$ cat src/rtl/wm_setup_ctrl_pkg.sv
// Shared types and constants for the washing-machine setup controller.
// State encodings, display nibble codes and a wrapping BCD digit increment.
package wm_setup_ctrl_pkg;

  typedef enum logic [1:0] {
    S_BAL   = 2'd0,
    S_MODE  = 2'd1,
    S_TIME  = 2'd2,
    S_READY = 2'd3
  } state_t;

  localparam logic [3:0] NIB_OFF = 4'hB;
  localparam logic [3:0] NIB_NEG = 4'hA;

  function automatic logic [3:0] nib_wrap_inc(input logic [3:0] d, input logic [3:0] top);
    return (d >= top) ? 4'd0 : d + 4'd1;
  endfunction

endpackage

$ cat src/rtl/wm_setup_ctrl_btn_edge.sv
// Raw push-button conditioning: 2-FF synchroniser followed by a rising-edge detector.
// The rise pulse is combinational, so an action lands on the third clock edge after the raw edge.
module wm_setup_ctrl_btn_edge (
  input  logic clk,
  input  logic rst,
  input  logic clr,
  input  logic din,
  output logic rise
);

  logic [2:0] sh;

  always_ff @(posedge clk or negedge rst) begin
    if (!rst) begin
      sh <= '0;
    end else if (clr) begin
      sh <= '0;
    end else begin
      sh <= {sh[1:0], din};
    end
  end

  assign rise = sh[1] & ~sh[2];

endmodule

$ cat src/rtl/wm_setup_ctrl.sv
// Pre-wash setup controller: balance entry, mode selection and wash-time entry,
// raising ready once a legal and affordable job has been confirmed.
//
//   state   | meaning
//   S_BAL   | enter signed BCD balance with tick-driven digit increments
//   S_MODE  | cycle the mode index with inc, confirm with next
//   S_TIME  | enter two-digit wash time, confirm against range and balance
//   S_READY | job accepted; waits for rst or on=0
module wm_setup_ctrl
  import wm_setup_ctrl_pkg::*;
#(
  parameter int DIGITS   = 3,
  parameter int N_MODES  = 4,
  parameter int TICK_DIV = 66000000,
  parameter int MAX_TIME = 20,
  parameter int PRICE    = 1,
  parameter int BAL_W    = 10
) (
  input  logic                       clk,
  input  logic                       rst,
  input  logic                       on,
  input  logic [DIGITS-1:0]          sw,
  input  logic                       sign_sw,
  input  logic                       btn_inc,
  input  logic                       btn_next,
  output logic [15:0]                disp_r,
  output logic [15:0]                disp_l,
  output logic [BAL_W-1:0]           bal,
  output logic [$clog2(N_MODES)-1:0] mode,
  output logic [6:0]                 wash_time,
  output logic                       ready,
  output logic                       err,
  output logic [2:0]                 st_light
);

  localparam int MW = $clog2(N_MODES);
  localparam int TW = $clog2(TICK_DIV + 1);

  state_t            state, state_nx;
  logic [2:0][3:0]   dig, dig_nx;
  logic              neg, neg_nx;
  logic [MW-1:0]     idx, idx_nx;
  logic [3:0]        t1, t1_nx, t0, t0_nx;
  logic [BAL_W-1:0]  bal_q, bal_nx;
  logic [MW-1:0]     mode_q, mode_nx;
  logic [6:0]        wt_q, wt_nx;
  logic              err_q, err_nx;
  logic [TW-1:0]     tick_cnt;
  logic              tick, inc_rise, nxt_rise;
  logic [2:0]        sw_pad;
  logic [BAL_W+3:0]  bcd_val;
  logic [6:0]        t_val;
  logic [BAL_W+6:0]  cost;
  logic [2:0][3:0]   d_show;

  wm_setup_ctrl_btn_edge u_inc (.clk(clk), .rst(rst), .clr(~on), .din(btn_inc),  .rise(inc_rise));
  wm_setup_ctrl_btn_edge u_nxt (.clk(clk), .rst(rst), .clr(~on), .din(btn_next), .rise(nxt_rise));

  assign tick = (tick_cnt == TW'(TICK_DIV - 1));

  always_ff @(posedge clk or negedge rst) begin
    if (!rst) begin
      tick_cnt <= '0;
    end else if (!on || (state_nx != state) || tick) begin
      tick_cnt <= '0;
    end else begin
      tick_cnt <= tick_cnt + TW'(1);
    end
  end

  always_comb begin
    sw_pad = '0;
    sw_pad[DIGITS-1:0] = sw;
    bcd_val = (BAL_W+4)'(dig[2]) * (BAL_W+4)'(100) + (BAL_W+4)'(dig[1]) * (BAL_W+4)'(10)
            + (BAL_W+4)'(dig[0]);
    t_val   = 7'(t1) * 7'd10 + 7'(t0);
    cost    = (BAL_W+7)'(t_val) * (BAL_W+7)'(PRICE);
  end

  always_comb begin
    state_nx = state;
    dig_nx   = dig;
    neg_nx   = neg;
    idx_nx   = idx;
    t1_nx    = t1;
    t0_nx    = t0;
    bal_nx   = bal_q;
    mode_nx  = mode_q;
    wt_nx    = wt_q;
    err_nx   = 1'b0;
    case (state)
      S_BAL: begin
        if (nxt_rise) begin
          dig_nx = '0;
          if (sw_pad == 3'd0 && !sign_sw && !neg) begin
            bal_nx   = BAL_W'(bcd_val);
            state_nx = S_MODE;
          end else begin
            neg_nx = 1'b0;
            err_nx = 1'b1;
          end
        end else if (tick) begin
          for (int i = 0; i < 3; i++) begin
            if (sw_pad[i]) dig_nx[i] = nib_wrap_inc(dig[i], 4'd9);
          end
          if (sign_sw) neg_nx = ~neg;
        end
      end
      S_MODE: begin
        if (nxt_rise) begin
          mode_nx  = idx;
          state_nx = S_TIME;
        end else if (inc_rise) begin
          idx_nx = (idx == MW'(N_MODES - 1)) ? '0 : idx + MW'(1);
        end
      end
      S_TIME: begin
        if (nxt_rise) begin
          if (t_val >= 7'd1 && t_val <= 7'(MAX_TIME) && cost <= (BAL_W+7)'(bal_q)) begin
            wt_nx    = t_val;
            bal_nx   = bal_q - BAL_W'(cost);
            state_nx = S_READY;
          end else begin
            t1_nx  = 4'd0;
            t0_nx  = 4'd0;
            err_nx = 1'b1;
          end
        end else if (inc_rise) begin
          if (sw_pad[0]) t1_nx = nib_wrap_inc(t1, 4'(MAX_TIME / 10));
          else           t0_nx = nib_wrap_inc(t0, 4'd9);
        end
      end
      default: ;
    endcase
    // on=0 holds the whole setup in its reset state
    if (!on) begin
      state_nx = S_BAL;
      dig_nx   = '0;
      neg_nx   = 1'b0;
      idx_nx   = '0;
      t1_nx    = 4'd0;
      t0_nx    = 4'd0;
      bal_nx   = '0;
      mode_nx  = '0;
      wt_nx    = '0;
      err_nx   = 1'b0;
    end
  end

  always_ff @(posedge clk or negedge rst) begin
    if (!rst) begin
      state  <= S_BAL;
      dig    <= '0;
      neg    <= 1'b0;
      idx    <= '0;
      t1     <= 4'd0;
      t0     <= 4'd0;
      bal_q  <= '0;
      mode_q <= '0;
      wt_q   <= '0;
      err_q  <= 1'b0;
    end else begin
      state  <= state_nx;
      dig    <= dig_nx;
      neg    <= neg_nx;
      idx    <= idx_nx;
      t1     <= t1_nx;
      t0     <= t0_nx;
      bal_q  <= bal_nx;
      mode_q <= mode_nx;
      wt_q   <= wt_nx;
      err_q  <= err_nx;
    end
  end

  always_comb begin
    for (int i = 0; i < 3; i++) d_show[i] = (i < DIGITS) ? dig[i] : NIB_OFF;
    disp_r   = {4{NIB_OFF}};
    disp_l   = {4{NIB_OFF}};
    st_light = 3'b001;
    case (state)
      S_BAL:   disp_r = {(neg ? NIB_NEG : 4'h0), d_show[2], d_show[1], d_show[0]};
      S_MODE: begin
        disp_r   = {NIB_OFF, NIB_OFF, NIB_OFF, 4'(idx)};
        st_light = 3'b010;
      end
      S_TIME: begin
        disp_l   = {4'(mode_q), NIB_OFF, t1, t0};
        st_light = 3'b100;
      end
      default: begin
        disp_l   = {4'(mode_q), NIB_OFF, t1, t0};
        st_light = 3'b111;
      end
    endcase
  end

  assign bal       = bal_q;
  assign mode      = mode_q;
  assign wash_time = wt_q;
  assign ready     = (state == S_READY);
  assign err       = err_q;

endmodule
$ cat config.mk
export PLATFORM = ihp-sg13g2
export DESIGN_NAME = wm_setup_ctrl
export DESIGN_NICKNAME = d
export VERILOG_FILES = /design/src/rtl/wm_setup_ctrl_pkg.sv /design/src/rtl/wm_setup_ctrl_btn_edge.sv /design/src/rtl/wm_setup_ctrl.sv
export SDC_FILE = /design/constraint.sdc
export NUM_CORES = 1
export LEC_CHECK = 0
export ABC_AREA = 1
export BUFFER_PORTS_ARGS = -buffer_cell sg13g2_buf_4
export CAP_MARGIN = 20
export CORE_AREA = 18 18 194 127
export CTS_CLUSTER_SIZE = 8
export DETAILED_ROUTE_END_ITERATION = 7
export DIE_AREA = 0 0 212 145
export PLACE_DENSITY = 0.68
export SYNTH_ARGS = -nofsm -noshare
export SYNTH_HDL_FRONTEND = slang
export SYNTH_HIERARCHICAL = 1
export SYNTH_SLANG_ARGS = --single-unit
$ cat constraint.sdc
create_clock -name clk -period 3.3 [get_ports clk]
set_clock_uncertainty 0.05 [all_clocks]
set_input_delay 0.165 -clock clk [delete_from_list [all_inputs] [get_ports clk]]
set_output_delay 0.165 -clock clk [all_outputs]
set_load 0.01 [all_outputs]
==> reports/metrics.cfg, run 1 <==
[cells_and_area]
n_fill_cell = 1037
drive_gt1_frac = 0.142
utilization = 0.555
fin_nets = 757
n_antenna_cell = 0
syn_to_final_growth_pct = 17.7
most-common-layout-cells = nand2_1 (148), inv_1 (94), dfrbpq_1 (75)
ff_latch_area_sq_um = 3670
multiInputGateArea_sq_um = 4240
final_common_cell = nand2_1

[clock_network]
ctsLongestPathBuffers = 2
cts_root_buffer = buf_8
cts_resized = 0
cts.sinks = 75
h-tree-depth = 4
clk_latency_ps = 300
cts_tree = built
path_clk_slew_ps = 30
cts_buffers = 17

[die]
die_w_um = 212
start_util = 0.472
tap_cells = 0
dieHeight_um = 145
ios = 65
placementRows = 28
core_sq_um = 18600
dieArea_sq_um = 30700

[setup_path]
path_max_fanout = 8
cp-start-kind = flip-flop
cp-end-kind = flip-flop
worstPathRequired_ps = 3420
critPathKind = reg2reg
crit_arrival_ps = 2700

[routing]
final_antenna_net_count = 0
first_pass_iters = 5
initialDrtViolationCount = 238
finalWirelength_um = 17200
avgRoutedWirePerCell_um = 23.0
drc = 0
vias = 4307
vias_per_cell = 5.74

[flow_run]
cap_violations = 0

[place]
numPortBuffers = 57
dp_hpwl_um = 13800
dp_slack_ps = 793
gp_congestion = 0.493

[power]
p_comb_frac = 0.213
pwr-share-clk = 0.332
sw_frac_of_total = 0.248
p_seq_frac = 0.454
totalPowerFinal_w = 0.00314
power_switching_w = 0.000777
p_leak_nw = 579
power.density_nw_per_um2 = 304
ir_worst_vdd_mv = 4.51
p_int_w = 0.00236

[synthesis]
synth_seq_cells = 75
avgSynthCellArea_sq_um = 13.1
yosysSeqAreaShare = 0.419
yosysWarnings = 5
synthCells = 668
syn_area_sq_um = 8770
synth_cell_types = 32

[timing]
drv_slew = 0
worst_slew_pin_slew_ps = 332
finalCriticalPeriod_ps = 2570
rsz0062_at_grt = no
drv_fanout = 1
fin_ws_ps = 725
hold_violations = 0
finalSetupViolations = 0
fin_crit_sh = 0.780
whs_ps = 38.8
max_slew_margin = 0.867
tns_ps = 0
max_freq_mhz = 388

[grt]
grt_pass1_wl_um = 27500
first_global_vias = 4336
antenna_found_initial = 0
grt_remaining_overflow = 0
grt_max_degree = 17
track_usage = 0.0770

[min_path]
hold_path_class = in2async

[status]
failed_checks = max-fanout violations
status = complete, but fails checks

## stage by stage
step	std cells	instance area [sq um]
2_1_floorplan	673	8810
3_3_place_gp	727	9520
3_5_place_dp	727	9520
4_1_cts	751	10300
5_1_grt	751	10300
6_report	751	10300
## path summary, 6_finish.rpt
check / startpoint / to / slack (ps) / depth (start not counted)
setup / recovery: t0[1] / tick_cnt[12] / 730 / 17
hold / removal: rst / bal[9] / 40 / 1
setup reg to reg: t0[1] / tick_cnt[12] / 730 / 17
hold reg to reg: u_nxt/sh[0] / u_nxt/sh[1] / 200 / 2
max in group asynchronous: rst / tick_cnt[8] / 2370 / 4
min in group clk: on / state[1] / 50 / 3
## power groups by stage
stage / registers (W) / logic, W / clock network [W]
finish: 0.00143 / 0.000669 / 0.00104
global route: 0.00143 / 0.000746 / 0.00110
floorplan: 0.00140 / 0.000479 / 0
CTS: 0.00142 / 0.000670 / 0.00106
global placement: 0.00143 / 0.000653 / 0
detailed placement: 0.00144 / 0.000662 / 0
## critical path, cell delays in order, from the launching register on
cell      delay (ps)
dfrbpq_1         260
nand2_2          120
o21ai_1          170
xnor2_1          260
nand2_2           90
nand2_1           70
nand2_1           60
nand2_2           50
nand3_1          120
a21oi_2          120
nand4_1          230
nand3_1          150
nand2_2          100
nand3_1           70
nand2_2          120
buf_1            150
buf_1            170
nor2b_1           70
## area by class of cell
type                       count  area share
multi-input combinational    467       0.411
sequential                    75       0.356
timing repair buffer          85       0.102
inverter                      95      0.0518
clock inverter                 5     0.00264
tie                            7     0.00492
clock buffer                  17      0.0726
## synth_stat cells, drive strengths merged
cell	instances	share of area
nand3b	4	0.0058
xnor2	24	0.040
nor2b	41	0.044
nand4	11	0.014
nor2	59	0.053
tiehi	1	0.00083
buf	29	0.035
tielo	1	0.00083
a221oi	1	0.0017
a22oi	4	0.0049
nand2b	9	0.0093
nand2	158	0.13
nor4	1	0.0012
dfrbpq	75	0.42
nor3	10	0.012
nand3	33	0.034
a21o	2	0.0029
xor2	19	0.031
a21oi	32	0.034
or2	3	0.0031
o21ai	56	0.058
inv	95	0.061
## what timing repair did
item | 4_1_cts | 5_1_grt
endpoints found under the hold margin | 2 | 0
hold buffers | 2 | 0
setup buffers | 0 | 0
## logic make-up (layout without fill, tap and decap cells)
| logic type | Yosys count | after routing | synth area share |
|---|---|---|---|
| xor gates and xnor gates | 43 | 43 | 0.0711 |
| other | 2 | 7 | 0.00165 |
| AOI/OAI and AO/OA | 95 | 95 | 0.101 |
| buffers and inverters | 124 | 202 | 0.0962 |
| DFF | 75 | 75 | 0.419 |
| and+or+nand+nor | 329 | 329 | 0.311 |
## sequential cells by signal (all words and copies together) (netlist names)
register   cells
tick_cnt      26
d_show        12
bal           10
wash_time      7
t0             4
u_inc/sh       3
u_nxt/sh       3
idx            2
mode           2
state          2
t1             2
err            1
neg            1
## layer usage
layer / share of wire / routed length (um) / global-route usage
Metal4: 0.031 / 536 / 0.00129
Metal2: 0.48 / 8260 / 0.173
Metal5: 0.00017 / 3 / 0
Metal3: 0.49 / 8450 / 0.137
(Power assumes the default switching activity.)
==> inputs of run 2 (changes only) <==
PLACE_DENSITY = 0.71   (was 0.68)
clock period = 2.15 ns   (was 3.3 ns; I/O delays follow)
==> run 2 against run 1 <==
Against the previous run: the run still ends with max-fanout violations unresolved; global-route usage up 0.29 points; power up 58%; critical path depth up 8; critical path type unchanged; critical endpoint is now tick_cnt[3]; largest cell class unchanged; largest power group unchanged.
==> reports/metrics.cfg, run 2 (synthesis results as in run 1) <==
[grt]
grt_use_metal4 = 0.00172  ; +0.000431
grt_pass1_wl_um = 28700  ; +4.6%
first_global_vias = 4614  ; +6.4%
grt_max_degree = 17  ; unchanged
track_usage = 0.0799  ; +0.00293
grt_remaining_overflow = 0  ; unchanged
use_metal3 = 0.144  ; +0.00701
top_usage_layer = Metal2
grt_use_metal2 = 0.176  ; +0.00373
antenna_found_initial = 0  ; unchanged

[clock_network]
clk_latency_ps = 290  ; about the same
cts_root_buffer = buf_8
cts_tree = built
cts_buffers = 17  ; unchanged
ctsLongestPathBuffers = 2  ; unchanged
h-tree-depth = 4  ; unchanged
path_clk_slew_ps = 30  ; about the same
cts.sinks = 75  ; unchanged

[flow_run]
cap_violations = 0  ; unchanged

[cells_and_area]
fin_nets = 811  ; +7.1%
largest_reg_flops = 26  ; unchanged
most-common-layout-cells = nand2_1 (140), inv_1 (91), buf_1 (71)
top_register = tick_cnt
n_antenna_cell = 0  ; unchanged
n_fill_cell = 1061  ; +2.3%
ff_latch_area_sq_um = 3690  ; +0.44%
syn_to_final_growth_pct = 23.9
drive_gt1_frac = 0.179  ; +0.0364
final_common_cell = nand2_1
multiInputGateArea_sq_um = 4300  ; +1.5%

[timing]
rsz0062_at_grt = yes
drv_fanout = 1  ; unchanged
max_freq_mhz = 468  ; +21%
max_slew_margin = 0.863  ; -0.00458
drv_slew = 0  ; unchanged
hold_violations = 0  ; unchanged
fin_crit_sh = 0.993  ; +0.213
finalSetupViolations = 0  ; unchanged
whs_ps = 42.2  ; +3.34 ps
finalCriticalPeriod_ps = 2140  ; -439 ps
worst_slew_pin_slew_ps = 344  ; +11.5 ps
fin_ws_ps = 14.9  ; -711 ps

[status]
failed_checks = max-fanout violations
status = complete, but fails checks

[routing]
avgRoutedWirePerCell_um = 23.2  ; +0.88%
initialDrtViolationCount = 310  ; +30%
finalWirelength_um = 18700  ; +8.1%
first_pass_iters = 4  ; -1
drc = 0  ; unchanged
vias = 4593  ; +6.6%
final_antenna_net_count = 0  ; unchanged
vias_per_cell = 5.71  ; -0.51%

[setup_path]
worst_path_max_delay_cell = dfrbpq_2
cp-start-kind = flip-flop
path_max_fanout = 3  ; -5
crit_family = buffers and inverters
worstPathRequired_ps = 2270  ; -1150 ps
critPathKind = reg2reg
crit_path_max_incr_delay_ps = 200  ; -60 ps
cp-startpoint = tick_cnt[0]
cp-end-kind = flip-flop
crit_arrival_ps = 2260  ; -440 ps
crit_buf_inv = 21  ; +19
path_common_cell = buf_1
timing.rr.start = tick_cnt[0]

[die]
placementRows = 28  ; unchanged
die_w_um = 212  ; unchanged
dieHeight_um = 145  ; unchanged
start_util = 0.472  ; unchanged
ios = 65  ; unchanged
tap_cells = 0  ; unchanged
dieArea_sq_um = 30700  ; unchanged
core_sq_um = 18600  ; unchanged

[place]
dp_slack_ps = 17.2  ; -776 ps
dp_hpwl_um = 14200  ; +2.7%
numPortBuffers = 57  ; unchanged
gp_congestion = 0.480  ; -2.7%

[min_path]
hp-start = on
hold_path_class = in2reg

[power]
p_seq_frac = 0.444  ; -0.010
p_comb_frac = 0.234  ; +0.021
pwr-share-clk = 0.322  ; -0.010
sw_frac_of_total = 0.254  ; +0.00635
p_int_w = 0.00370  ; +57%
p_leak_nw = 546  ; -5.8%
power_switching_w = 0.00126  ; +62%
power.density_nw_per_um2 = 456  ; +50%
ir_worst_vdd_mv = 8.66  ; +92%

## run 2: cell types whose count changed in the layout (fill, tap and decap cells not counted), moves of 3 or more
cell and change:
nor2b_2 +7, inv_1 -3, nor2b_1 -7, dfrbpq_1 -9, buf_2 +5, dfrbpq_2 +9, buf_1 +45, buf_8 +3
nand2_1 -8, inv_2 +3, nand2_2 +8
## run 2: layout make-up
cell class / count / area share
sequential: 75 / 0.340
multi-input combinational: 467 / 0.396
inverter: 95 / 0.0497
timing repair buffer: 139 / 0.139
clock inverter: 5 / 0.00250
tie: 7 / 0.00467
clock buffer: 17 / 0.0689
## run 2: through the flow
step	total power (W)	setup TNS [ps]	util	std cells	instance area, sq um
floorplan	0.00289	0	-	673	8810
CTS	0.00486	0	0.561	763	10400
detailed placement	0.00325	0	0.516	737	9590
global route	0.00519	-3370	0.585	805	10900
global placement	0.00321	0	0.516	737	9590
finish	0.00496	0	0.585	805	10900
## run 2: repair_timing
action	4_1_cts	5_1_grt
endpoints found under the hold margin	4	0
resized for setup	1	40
endpoints found under the setup margin	3	50
pin swaps	1	18
hold buffers	3	0
setup buffers	1	42
## run 2: per-layer routing
layer / part of all wire / wire length, um
Metal5: 0.0017 / 31
Metal3: 0.48 / 8990
Metal2: 0.49 / 9060
Metal4: 0.031 / 576
## run 2: path summary, 6_finish.rpt
| path | depth (start not counted) | slack, ps | end |
|---|---|---|---|
| hold reg to reg | 2 | 200 | u_nxt/sh[1] |
| setup / recovery | 25 | 10 | tick_cnt[3] |
| min in group asynchronous | 2 | 340 | u_nxt/sh[2] |
| max in group asynchronous | 5 | 1050 | tick_cnt[1] |
| hold / removal | 3 | 40 | u_nxt/sh[2] |
| setup reg to reg | 25 | 10 | tick_cnt[3] |
## run 2: power groups by stage
stage / Clock, W / Combinational, W / Sequential, W
after global routing: 0.00169 / 0.00129 / 0.00221
after CTS: 0.00162 / 0.00105 / 0.00219
after floorplan: 0 / 0.000735 / 0.00215
after detailed placement: 0 / 0.00104 / 0.00220
final: 0.00160 / 0.00116 / 0.00220
after global placement: 0 / 0.00102 / 0.00220
## run 2: worst min-delay path, stage by stage
cell and delay (ps):
buf_4 60, inv_1 120, nor2_2 60
